**config.mk**
```make
export PLATFORM = asap7
export DESIGN_NAME = reorder_buffer_flat
export DESIGN_NICKNAME = d
export VERILOG_FILES = /design/src/rtl/reorder_buffer_if.sv /design/src/rtl/reorder_buffer.sv /design/src/flat_wrapper.sv
export SDC_FILE = /design/constraint.sdc
export NUM_CORES = 1
export LEC_CHECK = 0
export ABC_AREA = 1
export ABC_CLOCK_PERIOD_IN_PS = 350
export BUFFER_PORTS_ARGS = -buffer_cell BUFx2_ASAP7_75t_R
export CAP_MARGIN = 30
export CORE_MARGIN = 1.2
export CORE_UTILIZATION = 30
export CORNER = BC
export DETAILED_ROUTE_END_ITERATION = 8
export PLACE_DENSITY = 0.49
export SETUP_SLACK_MARGIN = 10.0
export SYNTH_ARGS = -nofsm -noshare
export SYNTH_HDL_FRONTEND = slang
export SYNTH_SLANG_ARGS = --single-unit
export TNS_END_PERCENT = 10
```
**constraint.sdc**
```tcl
# times in ps, capacitances in fF
create_clock -name clk -period 350 [get_ports clk]
set_clock_uncertainty 10 [all_clocks]
set_input_delay 17.5 -clock clk [delete_from_list [all_inputs] [get_ports clk]]
set_output_delay 17.5 -clock clk [all_outputs]
set_load 1 [all_outputs]
```
**src/rtl/reorder_buffer_if.sv**
```systemverilog
// Dispatch, wakeup and retire signals between Rename/FUs (master) and the reorder buffer (slave).
interface rob_if #(
  parameter int ROB_SIZE = 16,
  parameter int TAG_W    = 6
);
  localparam int IDX_W = $clog2(ROB_SIZE);

  logic             dispatch_valid;
  logic [TAG_W-1:0] dispatch_physical_rd;
  logic [TAG_W-1:0] dispatch_old_physical_rd;
  logic             dispatch_complete;
  logic [IDX_W-1:0] dispatch_rob_index;

  logic             wakeup_0_active;
  logic [TAG_W-1:0] wakeup_0_tag;
  logic             wakeup_1_active;
  logic [TAG_W-1:0] wakeup_1_tag;
  logic             wakeup_2_active;
  logic [TAG_W-1:0] wakeup_2_tag;
  logic             wakeup_3_active;
  logic [TAG_W-1:0] wakeup_3_tag;

  logic [TAG_W-1:0] freed_tag_1;
  logic [TAG_W-1:0] freed_tag_2;
  logic [1:0]       retire_count;
  logic             rob_full;
  logic             rob_empty;

  modport master (
    output dispatch_valid, dispatch_physical_rd, dispatch_old_physical_rd, dispatch_complete,
    output wakeup_0_active, wakeup_0_tag, wakeup_1_active, wakeup_1_tag,
    output wakeup_2_active, wakeup_2_tag, wakeup_3_active, wakeup_3_tag,
    input  dispatch_rob_index, freed_tag_1, freed_tag_2, retire_count, rob_full, rob_empty
  );

  modport slave (
    input  dispatch_valid, dispatch_physical_rd, dispatch_old_physical_rd, dispatch_complete,
    input  wakeup_0_active, wakeup_0_tag, wakeup_1_active, wakeup_1_tag,
    input  wakeup_2_active, wakeup_2_tag, wakeup_3_active, wakeup_3_tag,
    output dispatch_rob_index, freed_tag_1, freed_tag_2, retire_count, rob_full, rob_empty
  );
endinterface

```
**src/rtl/reorder_buffer.sv**
```systemverilog
// In-order retirement queue: one dispatch and up to two retires per cycle, freeing displaced tags.
// Optional simulation invariant checks are compiled when ROB_INVARIANT_CHECKS_EN is defined.
module reorder_buffer #(
  parameter int ROB_SIZE = 16,
  parameter int TAG_W    = 6
) (
  input  logic clk,
  input  logic reset_n,
  rob_if.slave bus
);
  localparam int IDX_W = $clog2(ROB_SIZE);
  localparam int CNT_W = IDX_W + 1;

  logic [ROB_SIZE-1:0] r_valid;
  logic [ROB_SIZE-1:0] r_complete;
  logic [TAG_W-1:0]    r_prd [ROB_SIZE];
  logic [TAG_W-1:0]    r_old [ROB_SIZE];
  logic [IDX_W-1:0]    r_head;
  logic [IDX_W-1:0]    r_tail;
  logic [CNT_W-1:0]    r_count;
  logic [TAG_W-1:0]    r_freed_1;
  logic [TAG_W-1:0]    r_freed_2;
  logic [1:0]          r_retire_count;

  logic [3:0]          w_wk_act;
  logic [TAG_W-1:0]    w_wk_tag [4];
  logic [ROB_SIZE-1:0] w_wake_hit;
  logic [ROB_SIZE-1:0] w_valid_next;
  logic [ROB_SIZE-1:0] w_complete_next;
  logic [3:0]          w_disp_lane_hit;
  logic                w_disp_complete;
  logic                w_full;
  logic                w_dispatch;
  logic [IDX_W-1:0]    w_head_p1;
  logic                w_r0;
  logic                w_r1;
  logic [1:0]          w_ret_n;

  assign w_wk_act    = {bus.wakeup_3_active, bus.wakeup_2_active,
                        bus.wakeup_1_active, bus.wakeup_0_active};
  assign w_wk_tag[0] = bus.wakeup_0_tag;
  assign w_wk_tag[1] = bus.wakeup_1_tag;
  assign w_wk_tag[2] = bus.wakeup_2_tag;
  assign w_wk_tag[3] = bus.wakeup_3_tag;

  assign w_full     = (r_count == CNT_W'(ROB_SIZE));
  assign w_dispatch = bus.dispatch_valid && !w_full;

  // Retire decisions use only registered complete bits, so same-edge wakeups wait one cycle.
  assign w_head_p1 = r_head + 1'b1;
  assign w_r0      = r_valid[r_head] && r_complete[r_head];
  assign w_r1      = w_r0 && r_valid[w_head_p1] && r_complete[w_head_p1];
  assign w_ret_n   = {1'b0, w_r0} + {1'b0, w_r1};

  genvar gi, gj;
  generate
    for (gj = 0; gj < 4; gj++) begin : g_disp_lane
      assign w_disp_lane_hit[gj] = w_wk_act[gj] && (w_wk_tag[gj] == bus.dispatch_physical_rd);
    end
  endgenerate

  assign w_disp_complete = bus.dispatch_complete ||
                           ((bus.dispatch_physical_rd != '0) && (|w_disp_lane_hit));

  generate
    for (gi = 0; gi < ROB_SIZE; gi++) begin : g_entry
      localparam logic [IDX_W-1:0] L_IDX = IDX_W'(gi);
      logic [3:0] w_lane_hit;
      logic       w_clr;
      logic       w_set;

      for (gj = 0; gj < 4; gj++) begin : g_lane
        assign w_lane_hit[gj] = w_wk_act[gj] && (w_wk_tag[gj] == r_prd[gi]);
      end

      assign w_wake_hit[gi] = (r_prd[gi] != '0) && (|w_lane_hit);
      assign w_clr = (w_r0 && (r_head == L_IDX)) || (w_r1 && (w_head_p1 == L_IDX));
      assign w_set = w_dispatch && (r_tail == L_IDX);

      assign w_valid_next[gi]    = w_clr ? 1'b0 : (w_set ? 1'b1 : r_valid[gi]);
      assign w_complete_next[gi] = w_clr ? 1'b0 :
                                   (w_set ? w_disp_complete
                                          : (r_complete[gi] || (r_valid[gi] && w_wake_hit[gi])));
    end
  endgenerate

  always_ff @(posedge clk or negedge reset_n) begin
    if (!reset_n) begin
      r_valid        <= '0;
      r_complete     <= '0;
      r_head         <= '0;
      r_tail         <= '0;
      r_count        <= '0;
      r_freed_1      <= '0;
      r_freed_2      <= '0;
      r_retire_count <= '0;
    end else begin
      r_valid        <= w_valid_next;
      r_complete     <= w_complete_next;
      r_head         <= r_head + IDX_W'(w_ret_n);
      r_tail         <= r_tail + IDX_W'(w_dispatch);
      r_count        <= r_count + CNT_W'(w_dispatch) - CNT_W'(w_ret_n);
      r_freed_1      <= w_r0 ? r_old[r_head] : '0;
      r_freed_2      <= w_r1 ? r_old[w_head_p1] : '0;
      r_retire_count <= w_ret_n;
    end
  end

  // Tag payload is qualified by r_valid, so it needs no reset.
  always_ff @(posedge clk) begin
    if (w_dispatch) begin
      r_prd[r_tail] <= bus.dispatch_physical_rd;
      r_old[r_tail] <= bus.dispatch_old_physical_rd;
    end
  end

  assign bus.dispatch_rob_index = r_tail;
  assign bus.freed_tag_1        = r_freed_1;
  assign bus.freed_tag_2        = r_freed_2;
  assign bus.retire_count       = r_retire_count;
  assign bus.rob_full           = w_full;
  assign bus.rob_empty          = (r_count == '0);

`ifdef ROB_INVARIANT_CHECKS_EN
  always @(posedge clk) begin
    if (reset_n) begin
      if (bus.dispatch_valid && w_full)
        $fatal(1, "reorder_buffer: dispatch while full");
      for (int i = 0; i < 4; i++)
        for (int j = i + 1; j < 4; j++)
          if (w_wk_act[i] && w_wk_act[j] && (w_wk_tag[i] == w_wk_tag[j]))
            $fatal(1, "reorder_buffer: duplicate wakeup tag %0d", w_wk_tag[i]);
      for (int k = 0; k < ROB_SIZE; k++) begin
        if (r_valid[k] && r_complete[k] && w_wake_hit[k])
          $fatal(1, "reorder_buffer: wakeup of completed entry %0d", k);
        if (w_dispatch && (bus.dispatch_physical_rd != '0) && r_valid[k] &&
            (r_prd[k] == bus.dispatch_physical_rd))
          $fatal(1, "reorder_buffer: dispatch tag %0d already in flight", bus.dispatch_physical_rd);
      end
    end
  end
`endif

endmodule

```
**src/flat_wrapper.sv**
```systemverilog
// flat-port wrapper written by rule: the top's interface ports become plain ports
module reorder_buffer_flat 
#(
  parameter int ROB_SIZE = 16,
  parameter int TAG_W    = 6
)
  (clk, reset_n, bus_dispatch_valid, bus_dispatch_physical_rd, bus_dispatch_old_physical_rd, bus_dispatch_complete, bus_wakeup_0_active, bus_wakeup_0_tag, bus_wakeup_1_active, bus_wakeup_1_tag, bus_wakeup_2_active, bus_wakeup_2_tag, bus_wakeup_3_active, bus_wakeup_3_tag, bus_dispatch_rob_index, bus_freed_tag_1, bus_freed_tag_2, bus_retire_count, bus_rob_full, bus_rob_empty);
  rob_if #(.ROB_SIZE(ROB_SIZE), .TAG_W(TAG_W)) bus_i ();
  input  logic clk;
  input  logic reset_n;
  input wire logic [$bits(bus_i.dispatch_valid)-1:0] bus_dispatch_valid;
  input wire logic [$bits(bus_i.dispatch_physical_rd)-1:0] bus_dispatch_physical_rd;
  input wire logic [$bits(bus_i.dispatch_old_physical_rd)-1:0] bus_dispatch_old_physical_rd;
  input wire logic [$bits(bus_i.dispatch_complete)-1:0] bus_dispatch_complete;
  input wire logic [$bits(bus_i.wakeup_0_active)-1:0] bus_wakeup_0_active;
  input wire logic [$bits(bus_i.wakeup_0_tag)-1:0] bus_wakeup_0_tag;
  input wire logic [$bits(bus_i.wakeup_1_active)-1:0] bus_wakeup_1_active;
  input wire logic [$bits(bus_i.wakeup_1_tag)-1:0] bus_wakeup_1_tag;
  input wire logic [$bits(bus_i.wakeup_2_active)-1:0] bus_wakeup_2_active;
  input wire logic [$bits(bus_i.wakeup_2_tag)-1:0] bus_wakeup_2_tag;
  input wire logic [$bits(bus_i.wakeup_3_active)-1:0] bus_wakeup_3_active;
  input wire logic [$bits(bus_i.wakeup_3_tag)-1:0] bus_wakeup_3_tag;
  output wire logic [$bits(bus_i.dispatch_rob_index)-1:0] bus_dispatch_rob_index;
  output wire logic [$bits(bus_i.freed_tag_1)-1:0] bus_freed_tag_1;
  output wire logic [$bits(bus_i.freed_tag_2)-1:0] bus_freed_tag_2;
  output wire logic [$bits(bus_i.retire_count)-1:0] bus_retire_count;
  output wire logic [$bits(bus_i.rob_full)-1:0] bus_rob_full;
  output wire logic [$bits(bus_i.rob_empty)-1:0] bus_rob_empty;
  assign bus_i.dispatch_valid = bus_dispatch_valid;
  assign bus_i.dispatch_physical_rd = bus_dispatch_physical_rd;
  assign bus_i.dispatch_old_physical_rd = bus_dispatch_old_physical_rd;
  assign bus_i.dispatch_complete = bus_dispatch_complete;
  assign bus_i.wakeup_0_active = bus_wakeup_0_active;
  assign bus_i.wakeup_0_tag = bus_wakeup_0_tag;
  assign bus_i.wakeup_1_active = bus_wakeup_1_active;
  assign bus_i.wakeup_1_tag = bus_wakeup_1_tag;
  assign bus_i.wakeup_2_active = bus_wakeup_2_active;
  assign bus_i.wakeup_2_tag = bus_wakeup_2_tag;
  assign bus_i.wakeup_3_active = bus_wakeup_3_active;
  assign bus_i.wakeup_3_tag = bus_wakeup_3_tag;
  assign bus_dispatch_rob_index = bus_i.dispatch_rob_index;
  assign bus_freed_tag_1 = bus_i.freed_tag_1;
  assign bus_freed_tag_2 = bus_i.freed_tag_2;
  assign bus_retire_count = bus_i.retire_count;
  assign bus_rob_full = bus_i.rob_full;
  assign bus_rob_empty = bus_i.rob_empty;
  reorder_buffer #(.ROB_SIZE(ROB_SIZE), .TAG_W(TAG_W)) u_core (.clk(clk), .reset_n(reset_n), .bus(bus_i));
endmodule
```
==> results.yml, run 1 <==
outcome:
  status: "finished clean"
clocking:
  tritoncts.num_buffers: 17
  worstSkewPairLatency_ps: 70
  ctsLongestPathBuffers: 3
  clock_pin_slew_on_the_worst_setup_and_hold_paths_ps: 19
  htree_levels: 1
  cts.sinks: 251
  tritoncts: "built"
  cts-root-buf: "BUFx8_ASAP7_75t_R"
setup_path:
  r2r-start: "u_core.r_head[0]"
  ff_to_ff_end: "u_core.r_count[4]"
  end_kind: "flop"
  setup.worst_path.class: "reg2reg"
  worstPathCellList: "BUFx6f > NOR2x2 > AND2x2 > XOR2x2 > AOI21x1 > NAND2x1 > NAND2x2 > NAND3x2 > AOI21x1 > FAx1 > AND3x1 > AO21x1 > XOR2x2"
  slack_of_the_worst_reg_to_reg_path_ps: 14
  start_kind: "flop"
  slowest_stage: "DFFASRHQNx1_ASAP7_75t_R"
  crit_fanout: 9
  crit_buf_inv: 1
  reg2regPathDepth: 13
  worst_path_largest_cell_delay_ps: 44
  worst_ep_arrival_ps: 381
  worst_ep_required_time_ps: 395
  critical_path.top_delay_family: "simple AND/OR/NAND/NOR gates"
synthesis:
  synth_area_leaders: "DFFHQNx1_ASAP7_75t_R (20%), AO21x1_ASAP7_75t_R (9.2%), XOR2x2_ASAP7_75t_R (8.2%), DFFASRHQNx1_ASAP7_75t_R (8.0%), XNOR2x2_ASAP7_75t_R (7.9%)"
  area_share_of_xor_xnor_cells_in_the_synthesized_design: 0.161
  syn-cell-area_um2: 280
  ys.warnings.count: 1
  synth-compound-area-share: 0.257
  post-synth-top-count-cell: "AO21x1_ASAP7_75t_R"
  synth_adder_area_share: 0.000730
  netlist_top_cells_count: "AO21x1_ASAP7_75t_R (294), INVx1_ASAP7_75t_R (249), BUFx2_ASAP7_75t_R (208)"
  yosysTopAreaCell: "DFFHQNx1_ASAP7_75t_R"
  synthesis.area_per_instance_um2: 0.123
  synth_comb_area_leader: "compound AO/OA/AOI/OAI gates"
  asyncSetResetFlopFracSynth: 0.235
  yosys_register_bits: 251
  synth_cell_types: 46
  syn-instance-count: 2264
  synth_top_area_frac: 0.200
  post_synth_and_or_nand_nor_area_fraction: 0.201
  ys_seq_area_frac: 0.280
  ys_dominant_reg_cell: "DFFHQNx1_ASAP7_75t_R"
timing:
  finalHoldViolations: 0
  slew_viol_final: 0
  max_clock_freq_ghz: 2.98
  tightest_slew_ps: 140
  setup_viol_count_final: 0
  fin_ws_ps: 13.9
  rsz_0062_raised_after_global_routing: "true"
  total_negative_setup_slacks_ps: 0
  finalCriticalPeriod_ps: 336
  max_slew_headroom: 0.563
  layout_worst_path_cycle_share: 0.960
global_routing:
  globalRouteTotalUtil: 0.0986
  grt_start_max_net_pins: 47
  globalRouteOverflowTotal: 0
  grt_pass1_wl_um: 12800
  grt_pass1_vias: 18600
pwr:
  pwr_density_cell_nw_per_um2: 29100
  post-layout-total-power_mw: 8.65
  ir_drop_uv: 8830
  p_leak_nw: 183
route:
  detail_route.first_pass.iterations: 4
  drt_iter0_drc: 564
  vias_per_cell: 8.40
  detail_route_m4_wl_um: 798
  ant_nets: 0
  detailed_route_wire_length_per_cell_um: 3.51
  detailroute.wirelength.m3_um: 4480
  sum_of_routed_wire_length_over_all_layers_um: 9200
  detail_route.wirelength.m2_um: 3830
  remaining_drc_errors: 0
  route.vias.total: 22000
die:
  die_height_um: 32.9
  die_x_um: 32.9
  core_area_um2: 921
  floorplan.initialDensity: 0.304
  io_pins: 64
  placement_row_count: 112
  floorplan_die_area_um2: 1080
place:
  place.port_buffers: 63
  finalWeightedCongestion: 0.595
  hpwlAfterDp_um: 6290
  placed_cells: 2527
  pre_cts_ws_ps: -14.4
cells_and_area:
  final_net_count: 2370
  drive_gt1_frac: 0.291
  areaGrowthSynthToFinish_pct: 6.20
  count_of_fill_cells_added_during_filler_insertion: 4311
  diodes: 0
  finish.cell_count_without_fillers: 2617
worst_hold_path:
  min-delay-start: "bus_dispatch_old_physical_rd[5]"
  timing.hold.worst.class: "in2reg"
  worst_hold_path_cell_count: 5
  hold_end: "u_core.r_old[6][5]"
flow_run:
  number_of_maximum_capacitance_violations: 0
-- stage by stage --
stage	utilization	cell area, µm²	hold WS [ps]
global placement	0.310	285	35.6
finish	0.322	297	4.49
floorplan	-	282	-9.40
global route	0.322	297	2.17
detailed placement	0.310	285	35.9
CTS	0.322	296	0.159
-- sequential cells by signal, indices dropped and copies added (netlist names) --
| register | count |
|---|---|
| u_core.r_valid | 16 |
| u_core.bus.freed_tag_2 | 6 |
| u_core.r_prd | 96 |
| u_core.r_head | 4 |
| u_core.r_complete | 16 |
| u_core.bus.freed_tag_1 | 6 |
| u_core.bus.dispatch_rob_index | 4 |
| u_core.bus.retire_count | 2 |
| u_core.r_old | 96 |
| u_core.r_count | 5 |
-- area by class of cell --
cell class | count | area (µm²) | share of cell area
Inverter | 253 | 11.2 | 0.0378
Sequential cell | 251 | 78.4 | 0.264
Clock inverter | 8 | 0.773 | 0.00260
Timing Repair Buffer | 203 | 16.5 | 0.0555
Clock buffer | 22 | 5.85 | 0.0197
Tie cell | 59 | 2.58 | 0.00869
Multi-Input combinational cell | 1540 | 173 | 0.584
Tap cell | 281 | 8.19 | 0.0276
-- worst max path at each step --
stage / start / cells past startpoint / to / slack (ps)
3_3_place_gp: u_core.r_head[0] / 13 / u_core.r_count[4] / -8
3_5_place_dp: u_core.r_head[0] / 13 / u_core.r_count[4] / -14
5_1_grt: u_core.r_head[0] / 13 / u_core.r_count[4] / 3
4_1_cts: u_core.r_head[0] / 15 / u_core.r_count[4] / 11
6_report: u_core.r_head[0] / 13 / u_core.r_count[4] / 14
2_1_floorplan: u_core.r_head[0] / 16 / u_core.r_count[4] / 19
-- kinds of logic after synthesis --
| family | Yosys count |
|---|---|
| compound gates | 657 |
| simple gates | 601 |
| buf+inv | 472 |
| xor+xnor | 281 |
| flops | 251 |
| fa+ha+maj | 1 |
| other cells | 1 |
-- layer usage --
layer,global-route usage,vias up,part of all wire
M2,0.245,12700,0.42
M5,0.00839,0,0.010
M6,0,0,0
M4,0.0194,76,0.087
M1,-,7751,-
M3,0.203,1419,0.49
M7,0,-,0
-- tightest hold or removal path, stage by stage --
cell,delay (ps)
BUFx2_ASAP7_75t_R,10
BUFx2_ASAP7_75t_R,12
BUFx2_ASAP7_75t_R,25
AND3x1_ASAP7_75t_R,18
AO21x1_ASAP7_75t_R,12
-- cell usage in the layout, fill, tap and decap left out, types with 19 or more instances in the layout --
master / instances
AO21x1_ASAP7_75t_R: 294
INVx1_ASAP7_75t_R: 249
DFFHQNx1_ASAP7_75t_R: 192
AND3x1_ASAP7_75t_R: 174
XOR2x2_ASAP7_75t_R: 143
XNOR2x2_ASAP7_75t_R: 138
NOR2x1_ASAP7_75t_R: 135
NAND2x1_ASAP7_75t_R: 114
BUFx2_ASAP7_75t_R: 112
BUFx3_ASAP7_75t_R: 89
AO22x1_ASAP7_75t_R: 88
OA21x2_ASAP7_75t_R: 81
DFFASRHQNx1_ASAP7_75t_R: 59
TIEHIx1_ASAP7_75t_R: 59
AND2x2_ASAP7_75t_R: 52
AO221x1_ASAP7_75t_R: 49
OR5x1_ASAP7_75t_R: 36
OAI21x1_ASAP7_75t_R: 35
AOI21x1_ASAP7_75t_R: 33
OR4x1_ASAP7_75t_R: 28
AOI22x1_ASAP7_75t_R: 25
OAI22x1_ASAP7_75t_R: 25
AND4x1_ASAP7_75t_R: 19
-- timing repair --
item,in CTS,in global routing
endpoints found under the hold margin,213,0
setup buffers,7,8
resized for setup,1,2
pin swaps,3,5
hold buffers,45,0
endpoints found under the setup margin,2,5
-- power breakdown --
part	internal (mW)	leakage, nW	switching, mW
registers	2.02	37.0	0.720
logic	2.59	140	2.39
clock network	0.483	6.37	0.450
Note: power is estimated with default switching activity, not from simulation.
==> inputs of run 2 (changes only) <==
--- a/config.mk
+++ b/config.mk
@@ -10,10 +10,10 @@
 export BUFFER_PORTS_ARGS = -buffer_cell BUFx2_ASAP7_75t_R
 export CAP_MARGIN = 30
 export CORE_MARGIN = 1.2
-export CORE_UTILIZATION = 30
+export CORE_UTILIZATION = 40
 export CORNER = BC
 export DETAILED_ROUTE_END_ITERATION = 8
-export PLACE_DENSITY = 0.49
+export PLACE_DENSITY = 0.6
 export SETUP_SLACK_MARGIN = 10.0
 export SYNTH_ARGS = -nofsm -noshare
 export SYNTH_HDL_FRONTEND = slang
==> constraint.sdc (replaced) <==
# times in ps, capacitances in fF
create_clock -name clk -period 350 [get_ports clk]
set_clock_uncertainty 10 [all_clocks]
set_input_delay 35 -clock clk [delete_from_list [all_inputs] [get_ports clk]]
set_output_delay 35 -clock clk [all_outputs]
set_load 1 [all_outputs]
==> run 2 against run 1 <==
Net effect:
- die area down 23%
- final cell count fell by 2.6%
- wire length is 10% lower
- global-route usage increased by 1.6 points
- power fell by 0.79%
- non-clock buffer count fell by 29
- sequential power about the same
==> results.yml, run 2 (synthesis results as in run 1) <==
outcome:
  status: "finished clean"
cells_and_area:
  layout_common_cells: "AO21x1_ASAP7_75t_R (294), INVx1_ASAP7_75t_R (250), DFFHQNx1_ASAP7_75t_R (192)"
  layout_top_registers: "u_core.r_old (96), u_core.r_prd (96)"
  layout_commonest_cell: "AO21x1_ASAP7_75t_R"
  final_net_count: 2341
  finalInstanceArea_um2: 294
  drive_gt1_frac: 0.281
  diodes: 0
  areaGrowthSynthToFinish_pct: 5.27
setup_path:
  crit_buf_inv: 3
  r2r-start: "u_core.r_head[0]"
  critPathLaunch: "u_core.r_head[0]"
  slack_of_the_worst_reg_to_reg_path_ps: 20
  end_kind: "flop"
  reg2regPathDepth: 14
  critical_path.top_delay_family: "simple AND/OR/NAND/NOR gates"
  start_kind: "flop"
  worstPathCellList: "BUFx6f > INVx6 > NOR2x2 > AOI22x1 > NAND2x1 > AOI21x1 > NAND2x1 > NAND2x2 > NAND3x2 > BUFx3 > FAx1 > AND3x1 > AO21x1 > XOR2x2"
  worst_ep_arrival_ps: 375
  path_depth: 14
  worst_ep_required_time_ps: 395
  setup.worst_path.class: "reg2reg"
  cp-endpoint: "u_core.r_count[4]"
  crit_fanout: 24
  timing.critical_path.mode_cell: "NAND2x1_ASAP7_75t_R"
  worst_path_largest_cell_delay_ps: 43
  slowest_stage: "DFFASRHQNx1_ASAP7_75t_R"
  ff_to_ff_end: "u_core.r_count[4]"
pwr:
  post-layout-total-power_mw: 8.58
  p_leak_nw: 182
  ir_drop_uv: 7310
  pwr_density_cell_nw_per_um2: 29200
route:
  route.vias.total: 21800
  sum_of_routed_wire_length_over_all_layers_um: 8280
  remaining_drc_errors: 0
  ant_nets: 0
  vias_per_cell: 8.55
  detail_route.first_pass.iterations: 4
  detailed_route_wire_length_per_cell_um: 3.25
  drt_iter0_drc: 704
global_routing:
  grt_pass1_wl_um: 11700
  globalRouteTotalUtil: 0.115
  globalRouteOverflowTotal: 0
  grt_pass1_vias: 18700
  grt_start_max_net_pins: 51
flow_run:
  number_of_maximum_capacitance_violations: 0
timing:
  slew_viol_final: 0
  finalHoldViolations: 0
  fin_ws_ps: 19.8
  setup_viol_count_final: 0
  finalCriticalPeriod_ps: 330
  rsz_0062_raised_after_global_routing: "false"
  tightest_slew_ps: 109
  max_clock_freq_ghz: 3.03
  max_slew_headroom: 0.659
  worst_hold_slack_ps: 0.434
  layout_worst_path_cycle_share: 0.943
die:
  floorplan_die_area_um2: 831
  die_x_um: 28.8
  placement_row_count: 97
  io_pins: 64
  die_height_um: 28.8
  core_area_um2: 690
  floorplan.initialDensity: 0.405
clocking:
  clock_pin_slew_on_the_worst_setup_and_hold_paths_ps: 13
  cts-root-buf: "BUFx8_ASAP7_75t_R"
  tritoncts.num_buffers: 17
  cts.sinks: 251
  htree_levels: 1
  worstSkewPairLatency_ps: 69
  ctsLongestPathBuffers: 3
  tritoncts: "built"
place:
  finalWeightedCongestion: 0.621
  place_area_um2: 285
  pre_cts_ws_ps: -11.1
  hpwlAfterDp_um: 5790
  place.port_buffers: 63
worst_hold_path:
  timing.hold.worst.class: "in2async"
[run 2: cell count changes in the layout (fill, tap and decap cells not counted), sizes merged]
cell / change
BUF: -27
CKINVDC: +2
INV: -4
[run 2: final cells by class]
class	count	area, µm²
Fill cell	3328	396
Multi-Input combinational cell	1540	173
Sequential cell	251	78.4
Timing Repair Buffer	174	14.4
Inverter	253	11.2
Tap cell	243	7.09
Clock buffer	24	6.12
Tie cell	59	2.58
Clock inverter	6	1.09
[run 2: worst register-to-register path, stage by stage, from the launching register on]
cell and delay [ps]:
DFFASRHQNx1_ASAP7_75t_R 43, BUFx6f_ASAP7_75t_R 20, INVx6_ASAP7_75t_R 18, NOR2x2_ASAP7_75t_R 34, AOI22x1_ASAP7_75t_R 18, NAND2x1_ASAP7_75t_R 11
AOI21x1_ASAP7_75t_R 14, NAND2x1_ASAP7_75t_R 15, NAND2x2_ASAP7_75t_R 20, NAND3x2_ASAP7_75t_R 10, BUFx3_ASAP7_75t_R 19, FAx1_ASAP7_75t_R 26
AND3x1_ASAP7_75t_R 23, AO21x1_ASAP7_75t_R 12, XOR2x2_ASAP7_75t_R 23
[run 2: power by group]
| group | total, mW | internal, mW | leakage (nW) | switching (mW) |
|---|---|---|---|---|
| registers | 2.74 | 2.02 | 37.0 | 0.720 |
| logic | 4.89 | 2.56 | 139 | 2.33 |
| clock network | 0.947 | 0.501 | 6.53 | 0.446 |
| total | 8.58 | 5.08 | 182 | 3.50 |
[run 2: worst min-delay path by stage]
stage	to	slack [ps]	depth (start not counted)
final	u_core.r_valid[10]	0.4	4
after global routing	u_core.r_valid[10]	2	4
after CTS	u_core.r_valid[10]	0.6	4
after detailed placement	u_core.r_old[8][1]	36	2
after global placement	u_core.r_old[5][5]	36	2
after floorplan	u_core.bus.dispatch_rob_index[0]	8	0
[run 2: timing repair]
action,CTS,global route
hold buffers,16,0
setup endpoints to repair,2,1
resized for setup,1,2
hold endpoints to repair,109,0
cloned,0,0
pin swaps,3,3
setup buffers,8,1
[run 2: per-stage QoR]
| step | std cells | utilization | setup TNS [ps] |
|---|---|---|---|
| after floorplan | 2322 | - | 0 |
| after global placement | 2495 | 0.413 | -8.50 |
| after detailed placement | 2495 | 0.413 | -11.1 |
| after CTS | 2549 | 0.426 | 0 |
| after global routing | 2550 | 0.426 | 0 |
| final | 2550 | 0.426 | 0 |
[run 2: routing by layer]
metal	wire length, µm	track usage
M5	163	0.0155
M3	4030	0.238
M7	0	0
M6	0	0
M2	3150	0.282
M4	942	0.0214
